[src/rtl/store_buffer.sv]
// ---------------------------------------------------------------------------
// store_buffer
//   FIFO store buffer between the D-cache store-hit path and the cache /
//   backing-memory write port. Store hits are enqueued at the tail and
//   retired strictly in program order from the head. Entries are never
//   coalesced. A combinational byte-granular forwarding lookup lets loads
//   see stores that have not drained yet; the youngest store wins per byte.
//
// Ports
//   clk              in   1           rising-edge clock
//   reset            in   1           synchronous, active-low (0 = reset)
//   sb_enq_valid     in   1           enqueue request, one store per cycle
//   sb_enq_addr      in   32          store byte address
//   sb_enq_data      in   32          store data, lane-aligned
//   sb_enq_byte_en   in   4           store byte enables
//   drain_ready      in   1           write port free; head pops when valid && ready
//   sb_drain_valid   out  1           head entry presented
//   sb_drain_addr    out  32          head address (0 when empty)
//   sb_drain_data    out  32          head data (0 when empty)
//   sb_drain_byte_en out  4           head byte enables (0 when empty)
//   fwd_addr         in   32          load byte address for forwarding
//   fwd_hit          out  1           some valid entry matches fwd_addr[31:2]
//   fwd_data         out  32          forwarded bytes, unmatched lanes 0
//   fwd_byte_en      out  4           lanes covered by buffered stores
//   sb_full          out  1           count == DEPTH
//   sb_empty         out  1           count == 0
//   sb_count         out  PTR_BITS+1  occupancy
//   sb_overflow      out  1           sticky: enqueue attempted while full
// ---------------------------------------------------------------------------
module store_buffer #(
    parameter int DEPTH    = 4,
    parameter int PTR_BITS = 2
) (
    input  logic                clk,
    input  logic                reset,
    input  logic                sb_enq_valid,
    input  logic [31:0]         sb_enq_addr,
    input  logic [31:0]         sb_enq_data,
    input  logic [3:0]          sb_enq_byte_en,
    input  logic                drain_ready,
    output logic                sb_drain_valid,
    output logic [31:0]         sb_drain_addr,
    output logic [31:0]         sb_drain_data,
    output logic [3:0]          sb_drain_byte_en,
    input  logic [31:0]         fwd_addr,
    output logic                fwd_hit,
    output logic [31:0]         fwd_data,
    output logic [3:0]          fwd_byte_en,
    output logic                sb_full,
    output logic                sb_empty,
    output logic [PTR_BITS:0]   sb_count,
    output logic                sb_overflow
);

    localparam logic [PTR_BITS:0] LP_FULL_CNT = (PTR_BITS+1)'(DEPTH);

    // Entry payload is not reset; only the valid bits and pointers are.
    logic [31:0]         r_addr [DEPTH];
    logic [31:0]         r_data [DEPTH];
    logic [3:0]          r_be   [DEPTH];
    logic [DEPTH-1:0]    r_valid;
    logic [PTR_BITS-1:0] r_head;
    logic [PTR_BITS-1:0] r_tail;
    logic [PTR_BITS:0]   r_count;
    logic                r_overflow;

    logic w_full;
    logic w_empty;
    logic w_enq_acc;
    logic w_pop;

    // Forwarding compares word addresses only; the byte offset is irrelevant.
    logic [1:0] w_unused_fwd_lo;
    assign w_unused_fwd_lo = fwd_addr[1:0];

    // Full/empty come from the registered count, so an enqueue arriving in
    // the same cycle as a pop from a full buffer is still dropped.
    assign w_full    = (r_count == LP_FULL_CNT);
    assign w_empty   = (r_count == '0);
    assign w_enq_acc = sb_enq_valid && !w_full;
    assign w_pop     = !w_empty && drain_ready;

    assign sb_full          = w_full;
    assign sb_empty         = w_empty;
    assign sb_count         = r_count;
    assign sb_overflow      = r_overflow;
    assign sb_drain_valid   = !w_empty;
    assign sb_drain_addr    = w_empty ? '0 : r_addr[r_head];
    assign sb_drain_data    = w_empty ? '0 : r_data[r_head];
    assign sb_drain_byte_en = w_empty ? '0 : r_be[r_head];

    always_ff @(posedge clk) begin
        if (!reset) begin
            r_head     <= '0;
            r_tail     <= '0;
            r_count    <= '0;
            r_valid    <= '0;
            r_overflow <= 1'b0;
        end else begin
            if (sb_enq_valid && w_full) begin
                r_overflow <= 1'b1;
            end
            if (w_pop) begin
                r_valid[r_head] <= 1'b0;
                r_head          <= r_head + 1'b1;
            end
            // The tail slot can only equal the head slot when full (no
            // enqueue) or empty (no pop), so these two writes never collide.
            if (w_enq_acc) begin
                r_valid[r_tail] <= 1'b1;
                r_tail          <= r_tail + 1'b1;
            end
            r_count <= r_count + (PTR_BITS+1)'(w_enq_acc) - (PTR_BITS+1)'(w_pop);
        end
    end

    always_ff @(posedge clk) begin
        if (w_enq_acc) begin
            r_addr[r_tail] <= sb_enq_addr;
            r_data[r_tail] <= sb_enq_data;
            r_be[r_tail]   <= sb_enq_byte_en;
        end
    end

    // Walk oldest to youngest so a later match overwrites earlier lanes.
    always_comb begin
        logic [PTR_BITS-1:0] w_idx;
        fwd_hit     = 1'b0;
        fwd_data    = '0;
        fwd_byte_en = '0;
        w_idx       = '0;
        for (int i = 0; i < DEPTH; i++) begin
            w_idx = r_head + PTR_BITS'(i);
            if (r_valid[w_idx] && (r_addr[w_idx][31:2] == fwd_addr[31:2])) begin
                fwd_hit = 1'b1;
                for (int b = 0; b < 4; b++) begin
                    if (r_be[w_idx][b]) begin
                        fwd_data[8*b +: 8] = r_data[w_idx][8*b +: 8];
                        fwd_byte_en[b]     = 1'b1;
                    end
                end
            end
        end
    end

endmodule

[config.mk]
export PLATFORM = asap7
export DESIGN_NAME = store_buffer
export DESIGN_NICKNAME = d
export VERILOG_FILES = /design/src/rtl/store_buffer.sv
export SDC_FILE = /design/constraint.sdc
export NUM_CORES = 1
export LEC_CHECK = 0
export BUFFER_PORTS_ARGS = -buffer_cell BUFx2_ASAP7_75t_R
export CAP_MARGIN = 10
export CELL_PAD_IN_SITES_DETAIL_PLACEMENT = 1
export CELL_PAD_IN_SITES_GLOBAL_PLACEMENT = 2
export CORE_UTILIZATION = 39
export CORNER = BC
export CTS_CLUSTER_SIZE = 16
export DETAILED_ROUTE_END_ITERATION = 8
export PLACE_DENSITY = 0.94
export SETUP_SLACK_MARGIN = 50.0
export SLEW_MARGIN = 40
export SYNTH_ARGS = -nofsm -noshare
export SYNTH_HDL_FRONTEND = slang
export SYNTH_SLANG_ARGS = --single-unit
[constraint.sdc]
# times in ps, capacitances in fF
create_clock -name clk -period 350 [get_ports clk]
set_clock_uncertainty 10 [all_clocks]
set_input_delay 17.5 -clock clk [delete_from_list [all_inputs] [get_ports clk]]
set_output_delay 17.5 -clock clk [all_outputs]
set_load 1 [all_outputs]
# Word-level counts from Yosys, hierarchy flattened

Memory sizes are Yosys's and may differ from the RTL's. A register that Yosys moved wholly into a read port is not among the register bits.
Index checks and enable logic that the tools add are counted.

Flip-flop bits (word level): 12
Bits in writable memories: 272
Input bits: 104
Word-level logic and storage cells: 111
Memories: 3

Memory list:

| memory | depth | width | read ports | clocked after memory_dff | wr ports | line | text |
|---|---|---|---|---|---|---|---|
| r_addr | 4     | 32    | 4          | 1                        | 1        | 58   | `logic [31:0] r_addr [DEPTH];` |
| r_data | 4     | 32    | 4          | 1                        | 1        | 59   | `logic [31:0] r_data [DEPTH];` |
| r_be   | 4     | 4     | 4          | 1                        | 1        | 60   | `logic [3:0] r_be [DEPTH];` |

Add/subtract/negate cells: 6
Magnitude comparators: 7
Equality and inequality tests: 5
Mux-type cells: 70
Bitwise operators: 3
Reductions and logical operators: 12

Operators by type and width:

| cell                                                                   | count |
|---|---|
| 32-bit 2-to-1 mux                                                      | 6 |
| 8-bit 2-to-1 mux                                                       | 16 |
| 30-bit equality test                                                   | 4 |
| 4-bit 2-to-1 mux                                                       | 8 |
| 1-bit 2-to-1 mux                                                       | 28 |
| 2-bit by 3-bit < comparator with 1-bit output (second input constant)  | 5 |
| 2-bit 2-to-1 mux                                                       | 6 |
| 1-bit logical AND                                                      | 9 |
| 1-bit binary-select mux with 2-bit select                              | 4 |
| 2-bit by 1-bit adder with 2-bit output (second input constant)         | 2 |
| 2-bit adder (second input constant)                                    | 2 |
| 4-bit AND                                                              | 1 |
| 1-bit demux with 2-bit select                                          | 2 |
| 2-bit by 1-bit >= comparator with 1-bit output (second input constant) | 2 |
| 4-bit NOT                                                              | 1 |
| 4-bit OR                                                               | 1 |
| 3-bit by 1-bit adder with 3-bit output                                 | 1 |
| 3-bit equality test (second input constant)                            | 1 |
| 3-bit zero test                                                        | 1 |
| 3-bit by 1-bit subtractor with 3-bit output                            | 1 |
| 1-bit zero test                                                        | 2 |

# Depth between registers and ports, before layout

Gate-level depths: netlist of the first run.

Word-level depth: 10
Gate-level depth with buffers: 14
Depth with buffers taken out: 9

# Least setup slack after synthesis of the first run

No wires, ideal clock.

Kind: flip-flop to output port
Start: reg (tool-made name)
End: out fwd_data[10]
Arrival time: 302.1 ps
Data required time: 322.5 ps
Path slack: 20.4 ps
Cell stages (with the launch flop): 14
Buffers on the path: 4
Path through: DFFHQNx1 BUFx3 BUFx2 NAND2x1 OA211x2 AO21x1 XNOR2x2 AND5x1 AND4x1 BUFx2 BUFx2 AND4x1 AO221x1 AO22x2

RTL lines:

| what             | line | text |
|---|---|---|
| end: declaration | 47   | `output logic [31:0] fwd_data,` |

==> results of run 1 <==
## what timing repair did
action	in CTS	in global routing
endpoints found under the hold margin	286	0
setup buffers	29	19
hold buffers	405	0
gates resized for setup	198	35
pin swaps	62	14
setup endpoints to repair	97	121
gates cloned	18	7
## state kept, by name, summed over array words and instances, names as in the netlist, named ones only
name / flops
r_be: 16
r_valid: 4
sb_count: 3
r_head: 2
r_addr: 128
sb_overflow: 1
r_tail: 2
r_data: 128
## cell families (layout without fill, tap and decap cells)
kind of cell | after synthesis | after routing
AND/OR/NAND/NOR | 1113 | 1114
XOR/XNOR | 59 | 59
buffers and inverters | 519 | 1203
AO/OA/AOI/OAI | 1217 | 1220
flip-flops | 286 | 286
## critical path: stages, from the launching register on
cell and delay, ps:
DFFHQNx3 58, BUFx6f 18, BUFx12f 13, BUFx3 18, NAND2x1 5, OA211x2 29, NOR2x2 14, OA211x2 22
AND3x1 24, AND4x2 32, BUFx6f 17, AND4x1 29, AO221x1 19, AO22x2 18, BUFx3 12
## per-layer routing
metal  part of all wire (%)  up-vias  wire length [um]
M1                        -    12500                 -
M2                       34    18500              4190
M3                       51     2180              6310
M4                       11      249              1410
M5                      3.1        0               377
M6                        0        0                 0
M7                        0        -                 0
## power by group through the flow
| stage | clock (W) | combinational (W) | sequential, W |
|---|---|---|---|
| global route | 0.00106 | 0.00507 | 0.00230 |
| finish | 0.00103 | 0.00491 | 0.00228 |
| global placement | 0 | 0.00440 | 0.00228 |
| CTS | 0.00103 | 0.00480 | 0.00227 |
| floorplan | 0 | 0.00360 | 0.00221 |
| detailed placement | 0 | 0.00444 | 0.00228 |
## area by class of cell
cell class,instances,area (sq um)
Fill cell,6464,463
Tap cell,278,8.11
Inverter,228,10.4
Timing Repair Buffer,945,86.5
Multi-Input combinational cell,2393,243
Clock buffer,29,6.88
Sequential cell,286,83.5
Clock inverter,1,0.146
## layout by cell type, fill, tap and decap left out, types with 17 or more instances in the layout
| master | n |
|---|---|
| AOI21x1 | 29 |
| NOR2x1 | 327 |
| BUFx2 | 583 |
| OR2x2 | 17 |
| AO21x1 | 579 |
| AND2x2 | 229 |
| NAND2x2 | 35 |
| AND4x1 | 52 |
| BUFx3 | 229 |
| XNOR2x2 | 55 |
| AO22x2 | 32 |
| BUFx12f | 28 |
| OA211x2 | 253 |
| OAI21x1 | 40 |
| AND5x1 | 38 |
| BUFx16f | 22 |
| NAND2x1 | 250 |
| OR3x1 | 74 |
| DFFHQNx1 | 280 |
| BUFx6f | 91 |
| OA21x2 | 152 |
| AND3x1 | 43 |
| INVx1 | 223 |
| AOI211x1 | 21 |
| AO221x1 | 33 |
## how the worst min path moves through the flow
stage,start,end,slack [ps]
after detailed placement,sb_enq_addr[13],r_addr[3][13],27
final,sb_enq_data[2],r_data[1][2],0.6
after CTS,sb_enq_data[2],r_data[1][2],0.1
after global placement,sb_enq_addr[10],r_addr[0][10],27
after global routing,sb_enq_data[2],r_data[3][2],1
after floorplan,reset,flip-flop,7
## metrics by stage
step / TNS [ps] / setup WS (ps) / total power [W] / hold slack [ps] / std cells
after floorplan: 0 / 28.8 / 0.00581 / 6.96 / 3194
after global placement: -934 / -30.5 / 0.00668 / 26.9 / 3651
after detailed placement: -963 / -30.7 / 0.00673 / 27.0 / 3651
after CTS: -3556 / -99.8 / 0.00810 / 0.103 / 4133
after global routing: -4022 / -114 / 0.00843 / 1.48 / 4160
final: -3838 / -110 / 0.00821 / 0.606 / 4160
==> impl_metrics.toml, run 1 <==
[floorplanning]
die_x_um = 32.1
die_area_sq_mm = 0.00103
num_rows = 111
start_util_pct = 39.3
die_y_um = 32.1
core_area_sq_um = 901
pin_count = 216

[yosys]
yosys_warnings = 1
synth_simple_gate_area_share_pct = 28.4
synthMostInstantiatedCell = "AO21x1"
synth_fp_nets = 3298
synth_top_area_cell = "DFFHQNx1"
ys_types = 41
synth_top_flop_cell = "DFFHQNx1"
ys_top_cells_by_count = "AO21x1, NOR2x1, DFFHQNx1"
yosys-top-cells-area = "DFFHQNx1, AO21x1, OA211x2, NOR2x1, NAND2x1"
synthAdderAreaFrac_pct = 0
synth_seq_area_share_pct = 23.5
ys_ff_latch = 286
synthXorXnorAreaFrac_pct = 2.67
syn-cell-area_sq_um = 354
synth_comb_area_leader = "compound AO/OA/AOI/OAI gates"
ys_async_sr_fraction_pct = 0
syn_area_per_cell_sq_um = 0.111
synth_compound_area_share_pct = 36.3
synth_top_cell_area_share_pct = 23.5
synth_cells = 3194

[place]
io_buffers = 213
placed_cell_area_sq_um = 384
post-dp-hpwl_um = 8460
place_congestion = 0.626

[routing]
drt_iter0_drc = 814
num_vias = 33500
routed_via_density = 8.05
drtPass1Iterations = 4
wl_per_cell_um = 2.95
antenna_left = 0
wirelength_um = 12300
drc = 0

[power]
p_comb_share_pct = 59.8
swShare_pct = 39.1
pwr-share-clk_pct = 12.5
power_switching_w = 0.00321
p_leak_nw = 314
power.density_mw_per_mm2 = 18700
p_int_w = 0.00500
power_frac_seq_pct = 27.7
ir_worst_vdd_uv = 6890

[sta]
slew_violations = 0
rsz0062_at_grt = "true"
period_minus_slack_ps = 460
max-slew-margin-rel_pct = 57.6
setup_viol = 37
max_slew.worst_pin.slew_ps = 136
hold_viol_final = 0
max_freq_mhz = 2170
fin_crit_sh_pct = 131
setup_ws_ps = -110

[global_routing]
gr-total-overflow = 0
grtUsagem4_pct = 3.03
grt.total_usage_pct = 13.6
gr-usage-m3_pct = 29.9
grt.busiest_layer = "M3"
grtUsagem2_pct = 29.8
first_global_vias = 30800
grt_max_degree = 106
grt_pass1_wl_um = 17800

[worst_setup_path]
critPathMaxFanout = 19
crit_path_start_kind = "flip-flop"
rr_startpoint = "sb_count[2]"
setup.worst_path.class = "reg2out"
r2r_setup_slack_ps = 66
worst_setup_path_end_kind = "primary output"
crit_required_ps = 323
critical_path_arrival_ps = 433
r2r-end = "r_data[1][9]"
endpoint = "fwd_data[27]"
reg2reg_depth = 10

[final_layout]
drive_gt1_share_pct = 47.1
utilization_pct = 48.7
area_delta_synth_final_pct = 23.8
fin_nets = 3979
num_antenna_cells = 0
fin_area_sq_um = 439

[run_status]
violations = "negative setup slack"
status = "complete, but fails checks"

[min_path]
holdPathStages = 6
min_path_type = "in2reg"

[clock_tree]
htreeDepth = 1
clk_path_buf_depth = 3
numCtsBuffers = 21
cts.sinks = 286
clk_pin_slew_ps = 14
cts_root_buffer = "BUFx8"
clk_latency_ps = 74
cts_tree = "built"

[flow_run]
drv_cap = 0
Note: power is estimated with default switching activity, not from simulation.
==> inputs of run 2 (changes only) <==
- CORE_ASPECT_RATIO: not set -> 1.75
- PLACE_DENSITY: 0.94 -> not set
- PLACE_DENSITY_LB_ADDON: not set -> 0.1
==> run 2 against run 1 <==
The run still ends with negative setup slack unresolved. Utilization grew 0.65 points. Wire length grew 8.0%. Largest power group unchanged. Clock-buffer cell count grew 8. Power grew 2.3%. Via count shrank 0.34%. Non-clock buffer count grew 41. First-iteration DRC count shrank 15%. Final area grew 1.4%. Critical path depth shrank 1. Global-route usage grew 0.57 points. Sequential share of layout area shrank 0.28 points.
==> impl_metrics.toml, run 2 (synthesis results as in run 1) <==
[power]
p_leak_nw = 321
ir_worst_vdd_uv = 5080
power.density_mw_per_mm2 = 18900

[routing]
routed_via_density = 7.89
drt_iter0_drc = 691
antenna_left = 0
wl_per_cell_um = 3.14
m2_length_um = 4430
dr.max_layer_used = "M5"
m4_length_um = 764
drtPass1Iterations = 4
wirelength_um = 13300
m3_length_um = 7470
num_vias = 33400
drc = 0

[final_layout]
area_delta_synth_final_pct = 25.5
fill_cells = 6568
mostFrequentLayoutCell = "BUFx2"
drive_gt1_share_pct = 48.2
reg_top3 = "r_addr x128, r_data x128, r_be x16"
fin_cells = 4227
fin_nets = 4023
multi_input_area_sq_um = 245
utilization_pct = 49.3
layout_common_cells = "BUFx2, AO21x1, NOR2x1"
num_antenna_cells = 0
seqCellArea_sq_um = 83.5

[floorplanning]
pin_count = 216
core_area_sq_um = 902
num_rows = 147
die_y_um = 41.9
die_x_um = 24.8
die_area_sq_mm = 0.00104
start_util_pct = 39.3

[sta]
max-slew-margin-rel_pct = 40.9
max_freq_mhz = 2120
rsz0062_at_grt = "true"
setup-tns-final_ps = -4325
hold_viol_final = 0
setup_ws_ps = -121
setup_viol = 37
slew_violations = 0
hold_slack_ps = 3.50
fin_crit_sh_pct = 135
period_minus_slack_ps = 471
max_slew.worst_pin.slew_ps = 189

[flow_run]
drv_cap = 0

[worst_setup_path]
critical_path_arrival_ps = 444
critPathMaxStageDelay_ps = 52
crit_chain = "BUFx3 > INVx4 > BUFx3 > BUFx3 > AO21x1 > AO32x1 > AO21x1 > OR4x1 > OR4x2 > OR3x2 > OA21x2 > AO22x2 > BUFx2"
reg2reg_depth = 8
worst_setup_path_end_kind = "primary output"
cpMaxStageDelayCell = "DFFHQNx3"
crit_cells = 13
crit_path_start_kind = "flip-flop"
crit_required_ps = 323
worst-path-buf-inv = 5
worst_path_most_repeated_cell = "BUFx3"
critPathMaxFanout = 9
setup.worst_path.class = "reg2out"
crit_family = "simple AND/OR/NAND/NOR gates"

[clock_tree]
clk_pin_slew_ps = 15
cts.sinks = 286
cts_tree = "built"
clk_latency_ps = 72
htreeDepth = 1
clk_path_buf_depth = 3
numCtsBuffers = 21
cts_root_buffer = "BUFx8"

[global_routing]
grt_max_degree = 95
gr-total-overflow = 0
grt.total_usage_pct = 14.1
first_global_vias = 30900
grt_pass1_wl_um = 18100

[min_path]
holdPathStages = 6
min_path_type = "in2reg"

[place]
io_buffers = 213
place_congestion = 0.673
post-dp-hpwl_um = 9750
dp.cells = 3711

[run_status]
status = "complete, but fails checks"
violations = "negative setup slack"
## run 2: final timing paths
path,from,end,slack (ps)
setup reg to reg,sb_count[2],r_addr[0][7],63
hold reg to reg,r_data[0][10],r_data[0][10],40
hold / removal,sb_enq_data[17],r_data[0][17],4
setup / recovery,r_head[0],fwd_data[27],-121
## run 2: per-layer routing
metal,global-route usage (%),up-vias
M7,0,-
M6,0,0
M5,4.28,0
M4,1.78,222
M3,34.4,1532
M2,27.0,19000
M1,-,12600
## run 2: final cells by class
type                            instances  area share, %
Sequential cell                       286           18.8
Inverter                              228           2.27
Tap cell                              294           1.93
Multi-Input combinational cell       2396           55.0
Timing Repair Buffer                  986           20.4
Clock buffer                           37           1.69
## run 2: per-stage QoR
stage	total power, W	worst slack [ps]	instance area, sq um
global placement	0.00684	-45.1	387
CTS	0.00817	-114	428
floorplan	0.00581	28.8	356
finish	0.00840	-121	445
global route	0.00863	-127	445
detailed placement	0.00689	-45.1	387
## run 2: repair_timing
item / 4_1_cts / 5_1_grt
pin swaps: 51 / 32
setup endpoints to repair: 85 / 96
hold buffers: 406 / 0
setup buffers: 4 / 40
gates cloned: 0 / 29
hold endpoints to repair: 286 / 0
gates resized for setup: 99 / 180
## run 2: power breakdown
| group | leakage [nW] | total (W) | switching, W | internal, W |
|---|---|---|---|---|
| sequential | 44.9 | 0.00225 | 0.000443 | 0.00181 |
| clock | 7.07 | 0.00105 | 0.000478 | 0.000570 |
| combinational | 269 | 0.00510 | 0.00238 | 0.00272 |
| total | 321 | 0.00840 | 0.00330 | 0.00510 |
## run 2: worst register-to-register path: stages (launching register included)
cell      delay, ps
DFFHQNx1         48
INVx1            15
AND3x2           29
NOR2x1           17
AND3x4           41
BUFx12f          82
NOR2x1            9
AO21x1           12
BUFx2            12
